This run uses the IHP SG13G2 PDK with a modified .lib file. The gates' delay, capacitance and power values were changed, so the results differ from those of the original IHP SG13G2. The other PDK files (.lef, .gds, wire RC) are unchanged.

### src/rtl/dbg_cmd_sequencer_if.sv
// Purpose : groups the byte-link, latch command and latch response signals of the debug sequencer.
// Latency : none (wires only).
// Backpressure: none; rx/tx/cmd are single-cycle strobes, tx pacing is by tx_done.
// master  : the sequencer side (consumes rx bytes and latch data, drives command and tx bytes).
// slave   : the environment side (UART rx/tx pair plus debug latch).
interface dbg_cmd_sequencer_if #(
    parameter int NB_BITS = 32,
    parameter int NB_BYTE = 8
);
    logic [NB_BYTE-1:0] rx_data;
    logic               rx_valid;
    logic [NB_BITS-1:0] cmd;
    logic               cmd_valid;
    logic [NB_BITS-1:0] resp;
    logic [NB_BYTE-1:0] tx_data;
    logic               tx_start;
    logic               tx_done;
    logic               busy;
    logic               drop;

    modport master (
        input  rx_data, rx_valid, resp, tx_done,
        output cmd, cmd_valid, tx_data, tx_start, busy, drop
    );

    modport slave (
        output rx_data, rx_valid, resp, tx_done,
        input  cmd, cmd_valid, tx_data, tx_start, busy, drop
    );
endinterface

### src/rtl/dbg_cmd_sequencer.sv
// Purpose : assembles 4 link bytes (big-endian) into a debug command, pulses it to the latch,
//           waits for the latch to settle and, for read opcodes 4/5/6, returns its data as 4 bytes.
// Latency : cmd_valid 1 cycle after the 4th byte; first tx_start NB_WAIT+2 cycles after cmd_valid.
// Backpressure: none on rx (bytes outside COLLECT are dropped and flagged sticky in drop);
//           tx is paced one byte per tx_start/tx_done pair with no timeout.
// Ports   : i_clk, i_rst (async, active-low); bus = dbg_cmd_sequencer_if.master
//           (rx_data/rx_valid in, cmd/cmd_valid out, resp in, tx_data/tx_start out,
//            tx_done in, busy/drop status out).
module dbg_cmd_sequencer #(
    parameter int NB_BITS = 32,
    parameter int NB_BYTE = 8,
    parameter int NB_OPC  = 16,
    parameter int NB_WAIT = 2
) (
    input  logic                  i_clk,
    input  logic                  i_rst,
    dbg_cmd_sequencer_if.master   bus
);

    localparam int WCNT_W = $clog2(NB_WAIT);
    localparam int REST_W = NB_BITS - NB_BYTE;

    typedef enum logic [2:0] {
        S_COLLECT,
        S_ISSUE,
        S_SETTLE,
        S_CAPTURE,
        S_TX_START,
        S_TX_WAIT
    } state_t;

    state_t              state;
    state_t              state_nxt;

    logic [1:0]          byte_cnt;
    logic [1:0]          tx_cnt;
    logic [WCNT_W-1:0]   wait_cnt;
    // Only the first three bytes need storing; the 4th comes straight off rx_data.
    logic [REST_W-1:0]   asm_lo;
    logic [NB_BITS-1:0]  cmd_word;
    // Bytes still to send after the one currently on tx_data.
    logic [REST_W-1:0]   tx_rest;
    logic [NB_BYTE-1:0]  tx_byte;
    logic                drop_flag;

    logic [NB_OPC-1:0]   opcode;
    logic                is_read;
    logic                rx_accept;
    logic                last_byte;
    logic                tx_adv;

    logic                cmd_valid_c;
    logic                tx_start_c;
    logic                busy_c;

    assign opcode    = cmd_word[NB_BITS-1 -: NB_OPC];
    assign is_read   = (opcode == NB_OPC'(4)) || (opcode == NB_OPC'(5)) ||
                       (opcode == NB_OPC'(6));
    assign rx_accept = (state == S_COLLECT) && bus.rx_valid;
    assign last_byte = rx_accept && (byte_cnt == 2'd3);
    assign tx_adv    = (state == S_TX_WAIT) && bus.tx_done;

    // State register
    always_ff @(posedge i_clk or negedge i_rst) begin
        if (!i_rst) begin
            state <= S_COLLECT;
        end else begin
            state <= state_nxt;
        end
    end

    // Next state and Moore outputs
    always_comb begin
        state_nxt   = state;
        cmd_valid_c = 1'b0;
        tx_start_c  = 1'b0;
        busy_c      = 1'b1;
        case (state)
            S_COLLECT: begin
                busy_c = 1'b0;
                if (last_byte) begin
                    state_nxt = S_ISSUE;
                end
            end
            S_ISSUE: begin
                // ISSUE always lasts exactly one cycle, so the strobe can never repeat back to back.
                cmd_valid_c = 1'b1;
                state_nxt   = S_SETTLE;
            end
            S_SETTLE: begin
                if (wait_cnt == '0) begin
                    state_nxt = is_read ? S_CAPTURE : S_COLLECT;
                end
            end
            S_CAPTURE: begin
                state_nxt = S_TX_START;
            end
            S_TX_START: begin
                tx_start_c = 1'b1;
                state_nxt  = S_TX_WAIT;
            end
            S_TX_WAIT: begin
                if (bus.tx_done) begin
                    state_nxt = (tx_cnt == 2'd3) ? S_COLLECT : S_TX_START;
                end
            end
            default: begin
                state_nxt = S_COLLECT;
            end
        endcase
    end

    // Datapath: assembly, command hold, settle counter, tx shift, drop flag
    always_ff @(posedge i_clk or negedge i_rst) begin
        if (!i_rst) begin
            byte_cnt  <= 2'd0;
            tx_cnt    <= 2'd0;
            wait_cnt  <= '0;
            asm_lo    <= '0;
            cmd_word  <= '0;
            tx_rest   <= '0;
            tx_byte   <= '0;
            drop_flag <= 1'b0;
        end else begin
            if (rx_accept) begin
                asm_lo   <= {asm_lo[REST_W-NB_BYTE-1:0], bus.rx_data};
                // Two-bit counter wraps to 0 on the 4th byte.
                byte_cnt <= byte_cnt + 2'd1;
            end
            if (last_byte) begin
                cmd_word <= {asm_lo, bus.rx_data};
            end

            if (state == S_ISSUE) begin
                wait_cnt <= WCNT_W'(NB_WAIT - 1);
            end else if ((state == S_SETTLE) && (wait_cnt != '0)) begin
                wait_cnt <= wait_cnt - 1'b1;
            end

            if (state == S_CAPTURE) begin
                tx_byte <= bus.resp[NB_BITS-1 -: NB_BYTE];
                tx_rest <= bus.resp[REST_W-1:0];
                tx_cnt  <= 2'd0;
            end else if (tx_adv) begin
                // After the last byte tx_data keeps its final value.
                if (tx_cnt != 2'd3) begin
                    tx_byte <= tx_rest[REST_W-1 -: NB_BYTE];
                end
                tx_rest <= tx_rest << NB_BYTE;
                tx_cnt  <= tx_cnt + 2'd1;
            end

            if (bus.rx_valid && (state != S_COLLECT)) begin
                drop_flag <= 1'b1;
            end
        end
    end

    assign bus.cmd       = cmd_word;
    assign bus.cmd_valid = cmd_valid_c;
    assign bus.tx_data   = tx_byte;
    assign bus.tx_start  = tx_start_c;
    assign bus.busy      = busy_c;
    assign bus.drop      = drop_flag;

endmodule

### src/flat_wrapper.sv
// flat-port wrapper written by rule: the top's interface ports become plain ports
module dbg_cmd_sequencer_flat 
#(
    parameter int NB_BITS = 32,
    parameter int NB_BYTE = 8,
    parameter int NB_OPC  = 16,
    parameter int NB_WAIT = 2
)
  (i_clk, i_rst, bus_rx_data, bus_rx_valid, bus_resp, bus_tx_done, bus_cmd, bus_cmd_valid, bus_tx_data, bus_tx_start, bus_busy, bus_drop);
  dbg_cmd_sequencer_if #(.NB_BITS(NB_BITS), .NB_BYTE(NB_BYTE)) bus_i ();
  input  logic i_clk;
  input  logic i_rst;
  input wire logic [$bits(bus_i.rx_data)-1:0] bus_rx_data;
  input wire logic [$bits(bus_i.rx_valid)-1:0] bus_rx_valid;
  input wire logic [$bits(bus_i.resp)-1:0] bus_resp;
  input wire logic [$bits(bus_i.tx_done)-1:0] bus_tx_done;
  output wire logic [$bits(bus_i.cmd)-1:0] bus_cmd;
  output wire logic [$bits(bus_i.cmd_valid)-1:0] bus_cmd_valid;
  output wire logic [$bits(bus_i.tx_data)-1:0] bus_tx_data;
  output wire logic [$bits(bus_i.tx_start)-1:0] bus_tx_start;
  output wire logic [$bits(bus_i.busy)-1:0] bus_busy;
  output wire logic [$bits(bus_i.drop)-1:0] bus_drop;
  assign bus_i.rx_data = bus_rx_data;
  assign bus_i.rx_valid = bus_rx_valid;
  assign bus_i.resp = bus_resp;
  assign bus_i.tx_done = bus_tx_done;
  assign bus_cmd = bus_i.cmd;
  assign bus_cmd_valid = bus_i.cmd_valid;
  assign bus_tx_data = bus_i.tx_data;
  assign bus_tx_start = bus_i.tx_start;
  assign bus_busy = bus_i.busy;
  assign bus_drop = bus_i.drop;
  dbg_cmd_sequencer #(.NB_BITS(NB_BITS), .NB_BYTE(NB_BYTE), .NB_OPC(NB_OPC), .NB_WAIT(NB_WAIT)) u_core (.i_clk(i_clk), .i_rst(i_rst), .bus(bus_i));
endmodule
### config.mk
export PLATFORM = ihp-sg13g2
export DESIGN_NAME = dbg_cmd_sequencer_flat
export DESIGN_NICKNAME = d
export VERILOG_FILES = /design/src/rtl/dbg_cmd_sequencer_if.sv /design/src/rtl/dbg_cmd_sequencer.sv /design/src/flat_wrapper.sv
export SDC_FILE = /design/constraint.sdc
export NUM_CORES = 1
export LEC_CHECK = 0
export BUFFER_PORTS_ARGS = -buffer_cell sg13g2_buf_4
export CAP_MARGIN = 20
export CORE_AREA = 30 30 179 182
export DETAILED_ROUTE_END_ITERATION = 16
export DIE_AREA = 0 0 209 212
export LIB_FILES = /design/modified/sg13g2_stdcell_typ_1p20V_25C.lib
export MAX_ROUTING_LAYER = Metal4
export PLACE_DENSITY = 0.67
export RECOVER_POWER = 25
export SYNTH_ARGS = -nofsm -noshare
export SYNTH_HDL_FRONTEND = slang
export SYNTH_SLANG_ARGS = --single-unit
### constraint.sdc
create_clock -name i_clk -period 1.4 [get_ports i_clk]
set_input_delay 0.21 -clock i_clk [delete_from_list [all_inputs] [get_ports i_clk]]
set_output_delay 0.21 -clock i_clk [all_outputs]
set_load 0.05 [all_outputs]
### ihp-sg13g2_excerpts/config.mk
# From ihp-sg13g2/config.mk (excerpt)
# The design's config.mk overrides what is set with ?=.
export DONT_USE_CELLS += \
sg13g2_lgcp_1 \
sg13g2_sighold \
sg13g2_slgcp_1 \
sg13g2_dfrbp_2
export IO_PLACER_V ?= Metal2
export IO_PLACER_H ?= Metal3
export CORE_MARGIN ?= 17.5
export PLACE_DENSITY ?= 0.65
export MIN_ROUTING_LAYER    ?= Metal2
export MAX_ROUTING_LAYER    ?= Metal5
### ihp-sg13g2_excerpts/tech.lef
# From ihp-sg13g2/lef/sg13g2_tech.lef (excerpt)
LAYER Metal2
  TYPE ROUTING ;
  DIRECTION VERTICAL ;
  PITCH 0.48 ;
  WIDTH 0.20 ;
END Metal2
LAYER Metal3
  TYPE ROUTING ;
  DIRECTION HORIZONTAL ;
  PITCH 0.42 ;
  WIDTH 0.20 ;
END Metal3
LAYER Metal4
  TYPE ROUTING ;
  DIRECTION VERTICAL ;
  PITCH 0.48 ;
  WIDTH 0.20 ;
END Metal4
LAYER Metal5
  TYPE ROUTING ;
  DIRECTION HORIZONTAL ;
  PITCH 0.42 ;
  WIDTH 0.20 ;
END Metal5
# From ihp-sg13g2/lef/sg13g2_stdcell.lef (excerpt)
SITE CoreSite
  CLASS CORE ;
  SIZE 0.48 BY 3.78 ;
END CoreSite
### ihp-sg13g2_excerpts/setRC.tcl
# From ihp-sg13g2/setRC.tcl (excerpt)
# Resistance in kohm and capacitance in pF, per um of wire. Final timing uses extracted values instead.
set_layer_rc -layer Metal2 -resistance 2.53519E-03 -capacitance 1.69121E-04
set_layer_rc -layer Metal3 -resistance 1.54329E-03 -capacitance 1.82832E-04
set_layer_rc -layer Metal4 -resistance 6.31424E-04 -capacitance 1.66454E-04
set_layer_rc -layer Metal5 -resistance 6.84051E-04 -capacitance 8.57431E-05
set_wire_rc -signal -resistance 2.07259E-03 -capacitance 1.73072E-04
set_wire_rc -clock -resistance 2.48603E-03 -capacitance 1.44812E-04
### ihp-sg13g2_excerpts/modified/cells.lib
/* modified .lib (not the original values) */
/* An excerpt, not the whole library; the values are the modified ones that the flow read. It holds,
   for a selection of cell families, the type with the most total area after synthesis of the first
   run. It also covers part of the worst setup path after synthesis of the first run. Delay tables
   are given for some arcs of that path, cut to the rows and columns near its slews and loads. The
   other tables are samples, cut to their first index points. Everything else is left out. */
/* /design/modified/sg13g2_stdcell_typ_1p20V_25C.lib (modified) */
library (sg13g2_stdcell_typ_1p20V_25C) {
  delay_model : table_lookup;
  capacitive_load_unit (1,pf);
  leakage_power_unit : "1pW";
  time_unit : "1ns";
  voltage_unit : "1V";
  input_threshold_pct_fall : 50;
  input_threshold_pct_rise : 50;
  nom_voltage : 1.2;
  output_threshold_pct_fall : 50;
  output_threshold_pct_rise : 50;
  slew_lower_threshold_pct_fall : 20;
  slew_lower_threshold_pct_rise : 20;
  slew_upper_threshold_pct_fall : 80;
  slew_upper_threshold_pct_rise : 80;
  power_lut_template (POWER_7x7ds1) {
    variable_1 : input_transition_time;
    variable_2 : total_output_net_capacitance;
  }
  lu_table_template (TIMING_DELAY_7x7ds1) {
    variable_1 : input_net_transition;
    variable_2 : total_output_net_capacitance;
  }
  power_lut_template (passive_POWER_7x1ds1) {
    variable_1 : input_transition_time;
  }
  cell (sg13g2_a22oi_1) {
    area : 10.8486;
    cell_leakage_power : 370.77;
    pin (Y) {
      direction : "output";
      function : "!((A1*A2)+(B1*B2))";
      max_capacitance : 0.3;
      timing () {
        related_pin : "A1";
        timing_sense : negative_unate;
        timing_type : combinational;
        cell_rise (TIMING_DELAY_7x7ds1) {
          index_1 ("0.0186, 0.0966, 0.174");
          index_2 ("0.001, 0.0234, 0.039");
          values ( \
            "0.0519123, 0.178128, 0.264711", \
            "0.0787469, 0.210102, 0.297043", \
            "0.0947045, 0.236716, 0.324435" \
          );
        }
      }
    }
    pin (A1) {
      direction : "input";
      capacitance : 0.00347604;
      rise_capacitance : 0.00345024;
      fall_capacitance : 0.00350185;
    }
    pin (A2) {
      direction : "input";
      capacitance : 0.00346717;
      rise_capacitance : 0.00352471;
      fall_capacitance : 0.00340965;
    }
    pin (B1) {
      direction : "input";
      capacitance : 0.00340241;
      rise_capacitance : 0.00355606;
      fall_capacitance : 0.00324878;
    }
    pin (B2) {
      direction : "input";
      capacitance : 0.00337724;
      rise_capacitance : 0.00344824;
      fall_capacitance : 0.00330624;
    }
  }
  cell (sg13g2_and2_1) {
    area : 9.072;
    cell_leakage_power : 327.512;
    pin (X) {
      direction : "output";
      function : "(A*B)";
      max_capacitance : 0.3;
      timing () {
        related_pin : "B";
        timing_sense : positive_unate;
        timing_type : combinational;
        cell_rise (TIMING_DELAY_7x7ds1) {
          index_1 ("0.0966, 0.174");
          index_2 ("0.001, 0.0234, 0.039");
          values ( \
            "0.14962, 0.251979, 0.316138", \
            "0.180604, 0.284724, 0.348968" \
          );
        }
      }
    }
    pin (A) {
      direction : "input";
      capacitance : 0.00274596;
      rise_capacitance : 0.00274792;
      fall_capacitance : 0.002744;
    }
    pin (B) {
      direction : "input";
      capacitance : 0.00273901;
      rise_capacitance : 0.00279666;
      fall_capacitance : 0.00268136;
    }
  }
  cell (sg13g2_buf_16) {
    area : 45.36;
    pin (X) {
      direction : "output";
      function : "A";
      max_capacitance : 4.8;
      timing () {
        related_pin : "A";
        timing_sense : positive_unate;
        timing_type : combinational;
        cell_rise (TIMING_DELAY_7x7ds1) {
          index_1 ("0.0186, 0.0966");
          index_2 ("0.001, 0.3744");
          values ( \
            "0.0789171, 0.183218", \
            "0.13199, 0.237974" \
          );
        }
      }
    }
    pin (A) {
      direction : "input";
      capacitance : 0.0134694;
      rise_capacitance : 0.0136953;
      fall_capacitance : 0.0132436;
    }
  }
  cell (sg13g2_buf_8) {
    area : 23.5872;
    cell_leakage_power : 1226.06;
    pin (X) {
      direction : "output";
      function : "A";
      max_capacitance : 2.4;
    }
    pin (A) {
      direction : "input";
      capacitance : 0.00676697;
      rise_capacitance : 0.00687999;
      fall_capacitance : 0.00665395;
    }
  }
  cell (sg13g2_dfrbpq_1) {
    area : 48.9888;
    cell_leakage_power : 1026.14;
    pin (Q) {
      direction : "output";
      function : "IQ";
      max_capacitance : 0.3;
      timing () {
        related_pin : "CLK";
        timing_sense : non_unate;
        timing_type : rising_edge;
        cell_rise (TIMING_DELAY_7x7ds1) {
          index_1 ("0.0186, 0.0966");
          index_2 ("0.001, 0.0234");
          values ( \
            "0.178196, 0.252574", \
            "0.221027, 0.29606" \
          );
        }
      }
    }
    pin (CLK) {
      direction : "input";
      capacitance : 0.00265889;
      rise_capacitance : 0.00285058;
      fall_capacitance : 0.00243526;
      internal_power () {
        rise_power (passive_POWER_7x1ds1) {
          index_1 ("0.0186, 0.0966");
          values ( \
            "0.00905838, 0.00874161" \
          );
        }
      }
    }
    pin (D) {
      direction : "input";
      capacitance : 0.00136284;
      rise_capacitance : 0.00135315;
      fall_capacitance : 0.00137253;
    }
    pin (RESET_B) {
      direction : "input";
      capacitance : 0.00488319;
      rise_capacitance : 0.00489273;
      fall_capacitance : 0.00487524;
    }
    ff (IQ,IQN) {
      clear : "RESET_B'";
      clocked_on : "CLK";
      next_state : "D";
    }
  }
  cell (sg13g2_inv_1) {
    area : 5.4432;
    cell_leakage_power : 110.886;
    pin (Y) {
      direction : "output";
      function : "!(A)";
      max_capacitance : 0.3;
      timing () {
        related_pin : "A";
        timing_sense : negative_unate;
        timing_type : combinational;
        cell_rise (TIMING_DELAY_7x7ds1) {
          index_1 ("0.0186, 0.0966, 0.174");
          index_2 ("0.001, 0.0234");
          values ( \
            "0.0222099, 0.0916887", \
            "0.0430201, 0.137569", \
            "0.053416, 0.173912" \
          );
        }
      }
    }
    pin (A) {
      direction : "input";
      capacitance : 0.00329757;
      rise_capacitance : 0.00335708;
      fall_capacitance : 0.00323807;
    }
  }
  cell (sg13g2_mux2_1) {
    area : 18.144;
    cell_leakage_power : 571.506;
    pin (X) {
      direction : "output";
      function : "(!S*A0)+(S*A1)";
      max_capacitance : 0.3;
      timing () {
        related_pin : "A0";
        timing_sense : positive_unate;
        timing_type : combinational;
        cell_rise (TIMING_DELAY_7x7ds1) {
          index_1 ("0.0186, 0.0966, 0.174");
          index_2 ("0.001, 0.0234");
          values ( \
            "0.0917597, 0.173782", \
            "0.133007, 0.215416", \
            "0.161076, 0.244522" \
          );
        }
      }
      internal_power () {
        related_pin : "S";
        rise_power (POWER_7x7ds1) {
          index_1 ("0.0186, 0.0966, 0.174");
          index_2 ("0.001, 0.0234");
          values ( \
            "0.0108014, 0.0112543", \
            "0.0106927, 0.0111226", \
            "0.0106555, 0.0110012" \
          );
        }
      }
    }
    pin (A0) {
      direction : "input";
      capacitance : 0.00278055;
      rise_capacitance : 0.00282301;
      fall_capacitance : 0.00273808;
    }
    pin (A1) {
      direction : "input";
      capacitance : 0.00288461;
      rise_capacitance : 0.0029269;
      fall_capacitance : 0.00284232;
    }
    pin (S) {
      direction : "input";
      capacitance : 0.00505031;
      rise_capacitance : 0.00509659;
      fall_capacitance : 0.00500403;
    }
  }
  cell (sg13g2_nand2_1) {
    area : 7.2576;
    cell_leakage_power : 221.8;
    pin (Y) {
      direction : "output";
      function : "!(A*B)";
      max_capacitance : 0.3;
      timing () {
        related_pin : "A";
        timing_sense : negative_unate;
        timing_type : combinational;
        cell_rise (TIMING_DELAY_7x7ds1) {
          index_1 ("0.0186, 0.0966, 0.174");
          index_2 ("0.001, 0.0234");
          values ( \
            "0.0243083, 0.0929405", \
            "0.046765, 0.138579", \
            "0.0579719, 0.17474" \
          );
        }
      }
    }
    pin (A) {
      direction : "input";
      capacitance : 0.00271277;
      rise_capacitance : 0.00275198;
      fall_capacitance : 0.00267357;
    }
    pin (B) {
      direction : "input";
      capacitance : 0.00279943;
      rise_capacitance : 0.00291027;
      fall_capacitance : 0.00268859;
    }
  }
  cell (sg13g2_nor2b_1) {
    area : 9.072;
    cell_leakage_power : 347.789;
    pin (Y) {
      direction : "output";
      function : "!(A+!B_N)";
      max_capacitance : 0.3;
    }
    pin (A) {
      direction : "input";
      capacitance : 0.00263113;
      rise_capacitance : 0.00269764;
      fall_capacitance : 0.00256462;
    }
    pin (B_N) {
      direction : "input";
      capacitance : 0.00203934;
      rise_capacitance : 0.00206652;
      fall_capacitance : 0.00201217;
    }
  }
  cell (sg13g2_nor2b_2) {
    area : 12.7008;
    pin (Y) {
      direction : "output";
      function : "!(A+!B_N)";
      max_capacitance : 0.6;
      timing () {
        related_pin : "B_N";
        timing_sense : positive_unate;
        timing_type : combinational;
        cell_rise (TIMING_DELAY_7x7ds1) {
          index_1 ("0.0186, 0.0966, 0.174");
          index_2 ("0.001, 0.0468");
          values ( \
            "0.110766, 0.301715", \
            "0.164383, 0.355499", \
            "0.19998, 0.392214" \
          );
        }
      }
    }
    pin (A) {
      direction : "input";
      capacitance : 0.00510449;
      rise_capacitance : 0.00524518;
      fall_capacitance : 0.0049638;
    }
    pin (B_N) {
      direction : "input";
      capacitance : 0.00241242;
      rise_capacitance : 0.00245252;
      fall_capacitance : 0.00237233;
    }
  }
  cell (sg13g2_o21ai_1) {
    area : 9.072;
    cell_leakage_power : 340.662;
    pin (Y) {
      direction : "output";
      function : "!((A1+A2)*B1)";
      max_capacitance : 0.3;
      timing () {
        related_pin : "A2";
        timing_sense : negative_unate;
        timing_type : combinational;
        cell_fall (TIMING_DELAY_7x7ds1) {
          index_1 ("0.0186, 0.0966");
          index_2 ("0.001, 0.0234, 0.039");
          values ( \
            "0.0660616, 0.224571, 0.332405", \
            "0.10511, 0.283485, 0.392712" \
          );
        }
      }
      internal_power () {
        related_pin : "B1";
        rise_power (POWER_7x7ds1) {
          index_1 ("0.0186, 0.0966, 0.174");
          index_2 ("0.001, 0.0234, 0.039");
          values ( \
            "0.00136365, 0.00177718, 0.00177104", \
            "0.00124016, 0.00158713, 0.0016185", \
            "0.00135955, 0.00147065, 0.00158044" \
          );
        }
      }
    }
    pin (A1) {
      direction : "input";
      capacitance : 0.00377614;
      rise_capacitance : 0.00387988;
      fall_capacitance : 0.00367239;
    }
    pin (A2) {
      direction : "input";
      capacitance : 0.00374147;
      rise_capacitance : 0.00395084;
      fall_capacitance : 0.0035321;
    }
    pin (B1) {
      direction : "input";
      capacitance : 0.00359479;
      rise_capacitance : 0.00369557;
      fall_capacitance : 0.003494;
    }
  }
  cell (sg13g2_or2_1) {
    area : 9.072;
    cell_leakage_power : 222.896;
    pin (X) {
      direction : "output";
      function : "(A+B)";
      max_capacitance : 0.3;
      timing () {
        related_pin : "A";
        timing_sense : positive_unate;
        timing_type : combinational;
        cell_rise (TIMING_DELAY_7x7ds1) {
          index_1 ("0.0186, 0.0966, 0.174");
          index_2 ("0.001, 0.0234");
          values ( \
            "0.0766587, 0.166384", \
            "0.127201, 0.217638", \
            "0.159796, 0.251415" \
          );
        }
      }
    }
    pin (A) {
      direction : "input";
      capacitance : 0.00259219;
      rise_capacitance : 0.00258227;
      fall_capacitance : 0.0026021;
    }
    pin (B) {
      direction : "input";
      capacitance : 0.00241198;
      rise_capacitance : 0.00246641;
      fall_capacitance : 0.00235753;
    }
  }
  cell (sg13g2_xnor2_1) {
    area : 14.5152;
    cell_leakage_power : 510.29;
    pin (Y) {
      direction : "output";
      function : "!(A^B)";
      max_capacitance : 0.3;
      timing () {
        related_pin : "A";
        timing_sense : non_unate;
        timing_type : combinational;
        cell_rise (TIMING_DELAY_7x7ds1) {
          index_1 ("0.0186, 0.0966, 0.174");
          index_2 ("0.001, 0.0234, 0.039");
          values ( \
            "0.0625555, 0.214377, 0.317799", \
            "0.0942285, 0.25137, 0.355211", \
            "0.113904, 0.283322, 0.388059" \
          );
        }
      }
    }
    pin (A) {
      direction : "input";
      capacitance : 0.00494718;
      rise_capacitance : 0.00497638;
      fall_capacitance : 0.00491797;
    }
    pin (B) {
      direction : "input";
      capacitance : 0.00447771;
      rise_capacitance : 0.00449646;
      fall_capacitance : 0.00445897;
    }
  }
}
# results with the modified .lib
-- After elaboration in Yosys (flattened, before gate mapping)
Cells that the tools add are included.
- flip-flop bits (word level): 97
- bits in latches: 0
- bits in writable memories: 0
- bits in read-only memories: 0
- bits of input ports: 44
- memories: 0
- $add $sub $neg: 3
- $mul: 0
- divide/modulo/power cells: 0
- $lt $le $gt $ge: 0
- eq/ne operators: 14
- shift operators: 0
- mux-type cells: 18
- bitwise operators: 0
- reduce and logical (&&, ||, !) cells: 14
- operators with widths (operator ; number):
    16-bit by 3-bit equality test with 1-bit output, second input constant ; 3
    24-bit two-way mux ; 2
    8-bit two-way mux ; 3
    3-bit case mux with 6 select lines ; 1
    3-bit two-way mux ; 4
    3-bit by 2-bit equality test with 1-bit output, second input constant ; 2
    3-bit equality test, second input constant ; 2
    2-bit two-way mux ; 3
    2-bit != test, second input constant ; 3
    2-bit nonzero test ; 3
    1-bit logical AND ; 5
    1-bit two-way mux ; 5
    2-bit by 1-bit adder with 2-bit output, second input constant ; 2
    2-bit equality test, second input constant ; 2
    3-bit by 1-bit equality test with 1-bit output, second input constant ; 1
    3-bit zero test ; 1
    3-bit AND reduction ; 1
    3-bit nonzero test ; 1
    1-bit logical OR ; 2
    2-bit by 1-bit != test with 1-bit output, second input constant ; 1
    2-bit AND reduction ; 1
    1-bit subtractor, second input constant ; 1

-- Logic depth before layout (Yosys ltp)
Gate-level depths: netlist of the first run.
- word-level depth: 6
- mapped depth: 8

-- Worst setup path before layout of the first run
Ideal clock, no wire load.
- kind: register to register
- from: reg u_core.state[1]
- to: reg u_core.tx_rest[13]
- library setup time: 0.150 ns
- arrival: 1.279 ns
- required time: 1.250 ns
- path slack: -0.029 ns
- cell stages (with the launch flop): 9
- path buffers: 4
- clock period less this slack: 1.429 ns
- path through: dfrbpq_1 buf_16 nor2b_2 and2_1 buf_8 or2_1 buf_8 buf_16 o21ai_1
- word-level cells in the longest chain between the ends: 3
- elaborated cells between the ends (all ways): 5
- classes of those cells: eq/ne: 2; mux: 1; reduce/logical: 2
- RTL lines (element ; RTL line ; text):
    start: declaration ; dbg_cmd_sequencer.sv:32 ; state_t state;
    start signal: assignment ; dbg_cmd_sequencer.sv:68 ; state <= state_nxt;
    3-bit equality test ; dbg_cmd_sequencer.sv:61 ; assign tx_adv = (state == S_TX_WAIT) && bus.tx_done;
    1-bit logical AND ; dbg_cmd_sequencer.sv:61 ;
    2-bit nonzero test (no line) ; - ;
    end signal: assignment ; dbg_cmd_sequencer.sv:142 ; tx_rest <= bus.resp[REST_W-1:0];
    end signal: assignment ; dbg_cmd_sequencer.sv:149 ; tx_rest <= tx_rest << NB_BYTE;
    end: declaration ; dbg_cmd_sequencer.sv:42 ; logic [REST_W-1:0] tx_rest;
Parallel ways exist; a longest one is shown, timed or not.
A chain may end at the register's enable or synchronous reset.

-- Final worst setup path of the first run
- from: reg u_core.state[2]
- to: out bus_tx_start
- word-level cells in the longest chain between the ends: 2
- RTL lines (element ; RTL line ; text):
    3-bit equality test ; dbg_cmd_sequencer.sv:78 ; case (state)
    1-bit two-way mux ; dbg_cmd_sequencer.sv:78 ;
    end: declaration ; flat_wrapper.sv:20 ; output wire logic [$bits(bus_i.tx_start)-1:0] bus_tx_start;
Every way passes these cells.

-- Use of the excerpt's cells after synthesis of the first run
- cells by type (cell ; number ; area (µm²)):
    dfrbpq_1 ; 97 ; 4751.9
    mux2_1 ; 72 ; 1306.4
    o21ai_1 ; 30 ; 272.2
    buf_8 ; 10 ; 235.9
    a22oi_1 ; 17 ; 184.4
    inv_1 ; 28 ; 152.4
    buf_16 ; 3 ; 136.1
    nand2_1 ; 14 ; 101.6
    xnor2_1 ; 4 ; 58.1
    nor2b_1 ; 5 ; 45.4
    and2_1 ; 3 ; 27.2
    nor2b_2 ; 1 ; 12.7
    or2_1 ; 1 ; 9.1
    types not in the excerpt (15) ; 31 ; 306.6
    all cells ; 316 ; 7599.9

-- Worst setup path after synthesis of the first run, arc by arc
Ideal clock, no wire load.
- kind: register to register
- launch clock arrival: 0.0000 ns
- arcs (cell ; pins ; edges ; input slew (ns) ; fanout ; output load (pF) ; arc delay (ns) ; arrival at the output (ns)):
    dfrbpq_1 ; CLK -> Q ; rise -> rise ; 0.0000 ; 1 ; 0.0137 ; 0.2100 ; 0.2100
    buf_16 ; A -> X ; rise -> rise ; 0.0751 ; 10 ; 0.0311 ; 0.1259 ; 0.3359
    nor2b_2 ; B_N -> Y ; rise -> rise ; 0.0343 ; 5 ; 0.0166 ; 0.1864 ; 0.5223
    and2_1 ; B -> X ; rise -> rise ; 0.1243 ; 1 ; 0.0069 ; 0.1877 ; 0.7100
    buf_8 ; A -> X ; rise -> rise ; 0.0640 ; 8 ; 0.0370 ; 0.1299 ; 0.8399
    or2_1 ; A -> X ; rise -> rise ; 0.0475 ; 1 ; 0.0069 ; 0.1190 ; 0.9590
    buf_8 ; A -> X ; rise -> rise ; 0.0603 ; 6 ; 0.0432 ; 0.1307 ; 1.0897
    buf_16 ; A -> X ; rise -> rise ; 0.0514 ; 10 ; 0.0395 ; 0.1121 ; 1.2017
    o21ai_1 ; A2 -> Y ; rise -> fall ; 0.0356 ; 1 ; 0.0014 ; 0.0773 ; 1.2790
- arrival: 1.2790 ns
- required time: 1.2502 ns
- path slack: -0.0288 ns

# results with the modified .lib
==> results of run 1 <==
-- flip-flops by register name, indices dropped and copies added, names as in the netlist --
signal and flops:
u_core.tx_rest 24, u_core.bus.drop 1, u_core.bus.tx_data 8, u_core.asm_lo 24, u_core.bus.cmd 32, u_core.byte_cnt 2, u_core.wait_cnt 1, u_core.tx_cnt 2
u_core.state 3
-- critical path, stage by stage (launching register included) --
cell and delay [ns]:
dfrbpq_2 0.26, buf_8 0.14, nand2b_1 0.08, buf_2 0.13, nor2_2 0.08, buf_8 0.15
-- where the power goes --
group	internal, mW	switching, mW	total (mW)
combinational	1.85	1.80	3.65
sequential	4.52	0.539	5.06
clock	2.02	0.767	2.79
total	8.39	3.10	11.5
-- Yosys cell counts --
master and number:
nor3_1 3, and3_1 2, nand2b_1 1, nor4_2 1, nor2_1 6, nor2b_2 1, buf_16 3, nor4_1 2
xnor2_1 4, o21ai_1 30, nand4_1 2, a21oi_1 2, a21o_1 1, and4_1 1, nand2_2 1, buf_8 10
dfrbpq_1 97, inv_1 28, mux2_1 72, or2_1 1, nor2b_1 5, buf_1 2, buf_2 3, nor2_2 1
nand3_1 3, a22oi_1 17, and2_1 3, nand2_1 14
-- logic make-up (layout without fill, tap and decap cells) --
family | Yosys count | in the layout | synth area share
flops | 97 | 97 | 0.625
compound gates | 50 | 50 | 0.0641
simple gates | 47 | 47 | 0.0566
mux | 72 | 72 | 0.172
xor+xnor | 4 | 4 | 0.00764
buf+inv | 46 | 220 | 0.0745
-- worst min-delay path by stage --
| stage | start | end | cells past startpoint |
|---|---|---|---|
| global placement | u_core.bus.drop | u_core.bus.drop | 1 |
| floorplan | u_core.byte_cnt[1] | u_core.byte_cnt[1] | 1 |
| global route | bus_resp[1] | u_core.tx_rest[1] | 3 |
| CTS | bus_resp[1] | u_core.tx_rest[1] | 3 |
| detailed placement | u_core.bus.drop | u_core.bus.drop | 1 |
| finish | bus_resp[7] | u_core.tx_rest[7] | 3 |
-- final cells by class --
type / count / area, sq um
fillers: 1256 / 12200
flip-flops and latches: 97 / 4760
multi-input cells: 173 / 2310
repair buffers: 160 / 2040
clock buffers: 32 / 967
inverters: 28 / 158
-- per-stage QoR --
stage	cell area (sq um)	hold slack, ns
after floorplan	7600	0.297
after global placement	8940	0.305
after detailed placement	8940	0.311
after CTS	10100	0.0264
after global routing	10200	0.0221
final	10200	0.0461
-- routing by layer --
layer   vias up  track usage  share of wire
Metal1     1509            -              -
Metal3       21       0.0785           0.49
Metal4        0            0         0.0067
Metal2     1278        0.104           0.51
Metal5        -            -              0
-- timing repair --
| action | in CTS | in global routing |
|---|---|---|
| setup buffers | 6 | 6 |
| pin swaps | 2 | 8 |
| cloned | 0 | 0 |
| setup endpoints to repair | 13 | 56 |
| gates resized for setup | 18 | 25 |
==> qor.yml, run 1 <==
status: "complete, but fails checks"
violations: "max-fanout violations, negative setup slack"
grt_usage: 0.0624
grt_start_max_net_pins: 17
reg2reg_from: "u_core.state[1]"
dieHeight_um: 212
taps: 0
maxCapViolCount: 0
cp-start-kind: "register"
crit_type: "register to output pin"
rsz0062_at_grt: "true"
r2r-end: "u_core.tx_rest[20]"
area_growth_pct: 34.6
fin_util: 0.456
yosys-top-cells-area: "dfrbpq_1 (63%), mux2_1 (17%), o21ai_1 (3.6%)"
synth.top_cell.area_share: 0.625
worst_setup_path_end_kind: "output pin"
wl_per_cell_um: 30.3
post-dp-hpwl_mm: 11.7
place_congestion: 0.689
cts_root_buf: "buf_8"
overflow: 0
yosys_register_bits: 97
fin_cells: 490
dpl_worst_slack_ns: -0.0403
routed_wl_mm: 14.8
final_common_cell: "buf_4"
p_total_mw: 11.5
pwr_density_cell_nw_per_um2: 1120
tns_ns: -0.0529
htree_num_levels: 4
finalMaxSlewViolations: 0
setup_slack_ns: -0.0385
reg2regPathDepth: 6
drive_gt1_frac: 0.331
endpoint: "bus_tx_start"
fin_crit_sh: 1.03
path_max_fanout: 6
start_util: 0.339
synth.avg_cell_area_sq_um: 24.1
drv_fanout: 1
fin_worst_skew_ns: 0.00573
fp-row-count: 40
coreArea_sq_um: 22400
hold_buffers: 0
yosysWarnings: 1
grt_pass1_vias: 3136
insertion_delay_ns: 0.39
hold_viol_final: 0
numCtsBuffers: 17
yosysTopAreaCell: "dfrbpq_1"
portBuffers: 87
p_leak_nw: 1340
grt_pass1_wl_mm: 22.1
seq_area_frac_synth: 0.625
cts_sinks: 97
timing.final.crit_period_ns: 1.44
clk_pin_slew_ns: 0.04
clock.fmax_ghz: 0.695
dr.pass1.iters: 4
max-vdd-ir-drop_mv: 12.0
syn-num-nets: 360
antenna_left: 0
startpoint: "u_core.state[2]"
drc: 0
viasPerCell: 5.73
relSlewSlack: 0.878
final_nets: 521
die_w_um: 209
cts_tree: "done"
io_pins: 88
die_area_sq_um: 44300
worstPathArrival_ns: 1.23
post-place-cells: 446
vias: 2808
antenna_found_initial: 0
rrSetupSlack_ns: 0.01
wl_metal3_mm: 7.21
setup_viol: 2
first_iter_violations: 75
mostFrequentLayoutCells: "buf_4 (101), dfrbpq_1 (94), mux2_1 (72)"
hp-class: "input pin to register"
required_ns: 1.19
cts_buffer_depth: 2
worst_pin_slew_ns: 0.307
antenna_cells: 0
synth_cell_types: 28
syn_area_sq_um: 7600
wl_metal4_um: 99
syn_inst: 316
wl_metal2_mm: 7.52
(Power assumes the default switching activity.)
==> run 2: changes to the inputs <==
Settings changed: CORE_AREA 30 30 179 182 to 30 30 191 194, DIE_AREA 0 0 209 212 to 0 0 221 224, PLACE_DENSITY 0.67 to 0.6.
# results with the modified .lib
==> run 2 against run 1 <==
  * The run still ends with max-fanout violations, negative setup slack unresolved
  * Cell count up 2.9%
  * Sequential share of layout area down 1.6 points
  * Wire length up 2.2%
  * Clock skew up 0.0021 ns
  * Non-clock buffer count up 14
  * Clock-buffer cell count unchanged
  * Fmax about the same
  * Via count up 1.5%
  * Critical path type unchanged
  * Largest cell class unchanged
==> qor.yml, run 2 (synthesis results as in run 1) <==
cts_tree: "done"
dpl_worst_slack_ns: -0.0696  # -0.0293 ns
relSlewSlack: 0.864  # -0.0131
grt_pass1_vias: 3265  # +4.1%
insertion_delay_ns: 0.41  # +0.02 ns
timing.final.crit_period_ns: 1.44  # -0.000905 ns
die_area_sq_um: 49500  # +12%
fin_worst_skew_ns: 0.00785  # +0.00212 ns
dr.pass1.iters: 4  # unchanged
io_pins: 88  # unchanged
hp-class: "input pin to register"
multiInputGateArea_sq_um: 2320  # +0.39%
setup_viol: 1  # -1
portBuffers: 87  # unchanged
die_w_um: 221  # +5.7%
post-dp-hpwl_mm: 11.7  # about the same
antenna_left: 0  # unchanged
cts_sinks: 97  # unchanged
htree_num_levels: 4  # unchanged
pwr_density_cell_nw_per_um2: 1100  # -2.1%
coreArea_sq_um: 26100  # +16%
fin_util: 0.406  # -0.0498
numCtsBuffers: 17  # unchanged
overflow: 0  # unchanged
finalMaxSlewViolations: 0  # unchanged
worstPathArrival_ns: 1.23  # about the same
max-vdd-ir-drop_mv: 14.0  # +17%
antenna_cells: 0  # unchanged
mostFrequentLayoutCells: "buf_4 (102), dfrbpq_1 (93), mux2_1 (72)"
required_ns: 1.19  # about the same
worst_setup_path_end_kind: "output pin"
clk_pin_slew_ns: 0.04  # about the same
p_total_mw: 11.6  # +1.3%
status: "complete, but fails checks"
routed_wl_mm: 15.2  # +2.2%
taps: 0  # unchanged
p_leak_nw: 1660  # +24%
start_util: 0.292  # -0.0472
path_max_fanout: 5  # -1
clock.fmax_ghz: 0.696  # about the same
maxCapViolCount: 0  # unchanged
drc: 0  # unchanged
wl_metal3_mm: 6.65  # -7.8%
fp-row-count: 43  # +7.5%
grt_usage: 0.0579  # -0.00450
vias: 2850  # +1.5%
tns_ns: -0.0376  # +0.0153 ns
drv_fanout: 1  # unchanged
violations: "max-fanout violations, negative setup slack"
wl_metal4_um: 210  # +110%
hold_viol_final: 0  # unchanged
antenna_found_initial: 0  # unchanged
dpl_cell_area_sq_um: 8940  # about the same
area_growth_pct: 39.3
largest_reg_flops: 32  # unchanged
fin_crit_sh: 1.03  # about the same
final_nets: 535  # +2.7%
cp-start-kind: "register"
final-seq-area_sq_um: 4760  # about the same
crit_type: "register to output pin"
worst_pin_slew_ns: 0.340  # +0.0329 ns
dieHeight_um: 224  # +5.7%
design_area_sq_um: 10600  # +3.5%
cts_buffer_depth: 2  # unchanged
nFillCells: 1527  # +22%
cts_root_buf: "buf_8"
grt_start_max_net_pins: 17  # unchanged
setup_slack_ns: -0.0376  # +0.000905 ns
wl_metal2_mm: 8.29  # +10%
place_congestion: 0.630  # -8.6%
final_common_cell: "buf_4"
wl_per_cell_um: 30.1  # -0.67%
rsz0062_at_grt: "true"
drive_gt1_frac: 0.333  # +0.00272
grt_pass1_wl_mm: 22.9  # +3.2%
viasPerCell: 5.65  # -1.3%
first_iter_violations: 99  # +32%
-- run 2: layout make-up --
class / count / share of cell area
Sequential cell: 97 / 0.450
Inverter: 28 / 0.0149
Clock buffer: 32 / 0.0913
Multi-Input combinational cell: 173 / 0.219
Timing Repair Buffer: 174 / 0.226
-- run 2: final timing paths --
| path | startpoint | to | slack (ns) | cells past startpoint |
|---|---|---|---|---|
| worst max-delay path | u_core.state[0] | bus_busy | -0.04 | 5 |
| worst min-delay path | bus_resp[4] | u_core.tx_rest[4] | 0.03 | 3 |
| worst max register to register | u_core.state[2] | u_core.bus.cmd[15] | 0.02 | 6 |
| worst min register to register | u_core.bus.drop | u_core.bus.drop | 0.33 | 1 |
| max in group asynchronous | i_rst | u_core.asm_lo[17] | 0.34 | 3 |
| min in group asynchronous | i_rst | u_core.asm_lo[6] | 0.31 | 1 |
-- run 2: metal layers --
| metal | share of wire | GRT usage |
|---|---|---|
| Metal2 | 0.55 | 0.103 |
| Metal3 | 0.44 | 0.0677 |
| Metal4 | 0.014 | 0 |
| Metal5 | 0 | - |
-- run 2: stage by stage --
stage / hold slack [ns] / instances
CTS: 0.00753 / 488
global placement: 0.303 / 448
finish: 0.0307 / 504
detailed placement: 0.314 / 448
global route: 0.00184 / 504
floorplan: 0.297 / 316
-- run 2: what timing repair did --
item	in CTS	in global routing
hold buffers	1	3
pin swaps	3	10
setup buffers	7	14
resized for setup	22	46
setup endpoints to repair	68	89
endpoints found under the hold margin	1	3
-- run 2: critical path, stage by stage (launching register included) --
cell	delay [ns]
dfrbpq_2	0.24
buf_8	0.12
nor3_2	0.12
buf_2	0.18
inv_4	0.04
buf_16	0.11
-- run 2: power by group --
part	internal, mW	switching, mW
Clock	2.02	0.791
Sequential	4.52	0.533
Combinational	1.98	1.80
==> run 3: changes to the inputs <==
Settings changed: RECOVER_POWER 25 to 50.
# results with the modified .lib
==> run 3 against run 2 <==
  * The run still ends with max-fanout violations, negative setup slack unresolved
  * Die area unchanged
  * Critical path depth unchanged
  * Sequential cell count unchanged
  * Clock skew increased by 0.00064 ns
  * Worst hold slack about the same
  * Clock-buffer cell count unchanged
  * First-iteration DRC count increased by 18%
  * Via count about the same
  * Worst setup slack about the same
  * Non-clock buffer count unchanged
  * Utilization about the same
  * Critical path type unchanged
  * Highest routed layer unchanged
==> qor.yml, run 3 (synthesis results as in run 1) <==
coreArea_sq_um: 26100  # unchanged
clk_pin_slew_ns: 0.04  # about the same
viasPerCell: 5.65  # about the same
dr.pass1.iters: 4  # unchanged
drv_fanout: 1  # unchanged
max-vdd-ir-drop_mv: 14.0  # about the same
fp-row-count: 43  # unchanged
antenna_left: 0  # unchanged
grt_usage: 0.0579  # unchanged
crit_type: "register to output pin"
power_frac_seq: 0.434  # about the same
area_growth_pct: 39.3  # about the same
nFillCells: 1526  # -0.065%
relSlewSlack: 0.864  # about the same
tns_ns: -0.0375  # +0.0000686 ns
p_comb_frac: 0.324  # about the same
overflow: 0  # unchanged
largest_reg_flops: 32  # unchanged
worst_setup_path_end_kind: "output pin"
place_congestion: 0.630  # unchanged
setup_slack_ns: -0.0375  # +0.0000686 ns
numCtsBuffers: 17  # unchanged
setup_viol: 1  # unchanged
htree_num_levels: 4  # unchanged
cts_buffer_depth: 2  # unchanged
dpl_worst_slack_ns: -0.0696  # unchanged
p_int_mw: 8.52  # about the same
dieHeight_um: 224  # unchanged
die_area_sq_um: 49500  # unchanged
timing.final.crit_period_ns: 1.44  # -0.0000686 ns
post-dp-hpwl_mm: 11.7  # unchanged
cts_sinks: 97  # unchanged
wl_per_cell_um: 30.0  # -0.16%
final_nets: 535  # unchanged
mostFrequentLayoutCells: "buf_4 (102), dfrbpq_1 (93), mux2_1 (72)"
p_clk_frac: 0.242  # about the same
clock.fmax_ghz: 0.696  # about the same
wl_metal4_um: 168  # -20%
grt_pass1_wl_mm: 22.9  # unchanged
wl_metal3_mm: 6.65  # unchanged
die_w_um: 221  # unchanged
final_common_cell: "buf_4"
taps: 0  # unchanged
fin_cells: 504  # unchanged
hp-class: "input pin to register"
fin_worst_skew_ns: 0.00849  # +0.000644 ns
worst_pin_slew_ns: 0.340  # +0.0000515 ns
wl_metal2_mm: 8.31  # +0.22%
antenna_found_initial: 0  # unchanged
start_util: 0.292  # unchanged
pwr_density_cell_nw_per_um2: 1100  # about the same
post-place-cells: 448  # unchanged
fin_crit_sh: 1.03  # about the same
insertion_delay_ns: 0.41  # about the same
cts_tree: "done"
rsz0062_at_grt: "true"
grt_start_max_net_pins: 17  # unchanged
vias: 2849  # -0.035%
worstPathArrival_ns: 1.23  # about the same
maxCapViolCount: 0  # unchanged
cp-start-kind: "register"
first_iter_violations: 117  # +18%
required_ns: 1.19  # about the same
violations: "max-fanout violations, negative setup slack"
hold_viol_final: 0  # unchanged
finalMaxSlewViolations: 0  # unchanged
io_pins: 88  # unchanged
portBuffers: 87  # unchanged
switching_share: 0.268  # about the same
p_leak_nw: 1660  # about the same
p_switching_mw: 3.13  # +0.12%
drive_gt1_frac: 0.331  # -0.00198
grt_pass1_vias: 3265  # unchanged
cts_root_buf: "buf_8"
drc: 0  # unchanged
path_max_fanout: 5  # unchanged
status: "complete, but fails checks"
antenna_cells: 0  # unchanged
routed_wl_mm: 15.1  # -0.16%
==> run 3: final timing paths <==
path / startpoint / to / slack [ns] / depth (start not counted)
setup reg to reg: u_core.state[1] / u_core.tx_rest[19] / 0.02 / 5
hold reg to reg: u_core.bus.drop / u_core.bus.drop / 0.33 / 1
hold / removal: bus_resp[4] / u_core.tx_rest[4] / 0.03 / 3
min in group asynchronous: i_rst / u_core.asm_lo[6] / 0.31 / 1
max in group asynchronous: i_rst / u_core.asm_lo[17] / 0.34 / 3
setup / recovery: u_core.state[0] / bus_busy / -0.04 / 5
==> run 3: timing repair <==
item	4_1_cts	5_1_grt
resized for setup	22	46
endpoints found under the hold margin	1	3
setup endpoints to repair	68	89
pin swaps	3	10
hold buffers	1	3
setup buffers	7	14
==> run 3: through the flow <==
| stage | util | total power, mW | hold slack [ns] | cell area (sq um) |
|---|---|---|---|---|
| floorplan | - | 7.39 | 0.297 | 7600 |
| global placement | 0.343 | 8.50 | 0.303 | 8940 |
| detailed placement | 0.343 | 8.56 | 0.314 | 8940 |
| CTS | 0.388 | 11.6 | 0.00753 | 10100 |
| global route | 0.406 | 12.2 | 0.00184 | 10600 |
| finish | 0.406 | 11.7 | 0.0305 | 10600 |
==> run 3: cell type report <==
class                           count  area (sq um)  share of cell area
Clock buffer                       32           967              0.0914
Multi-Input combinational cell    173          2320               0.219
Inverter                           28           158              0.0149
Sequential cell                    97          4760               0.450
Timing Repair Buffer              174          2390               0.225
==> run 3: layer usage <==
metal / part of all wire / GRT usage
Metal3: 0.44 / 0.0677
Metal5: 0 / -
Metal4: 0.011 / 0
Metal2: 0.55 / 0.103
==> run 3: power by group through the flow <==
stage	Sequential [mW]	Combinational [mW]	Clock [mW]
3_5_place_dp	5.10	3.45	0
6_report	5.06	3.78	2.82
5_1_grt	5.19	4.04	2.98
3_3_place_gp	5.08	3.42	0
2_1_floorplan	5.83	1.55	0
4_1_cts	5.08	3.60	2.88
==> run 3: critical path, stage by stage, from the launching register on <==
cell and delay (ns):
dfrbpq_2 0.24, buf_8 0.12, nor3_2 0.12, buf_2 0.18, inv_4 0.04, buf_16 0.11
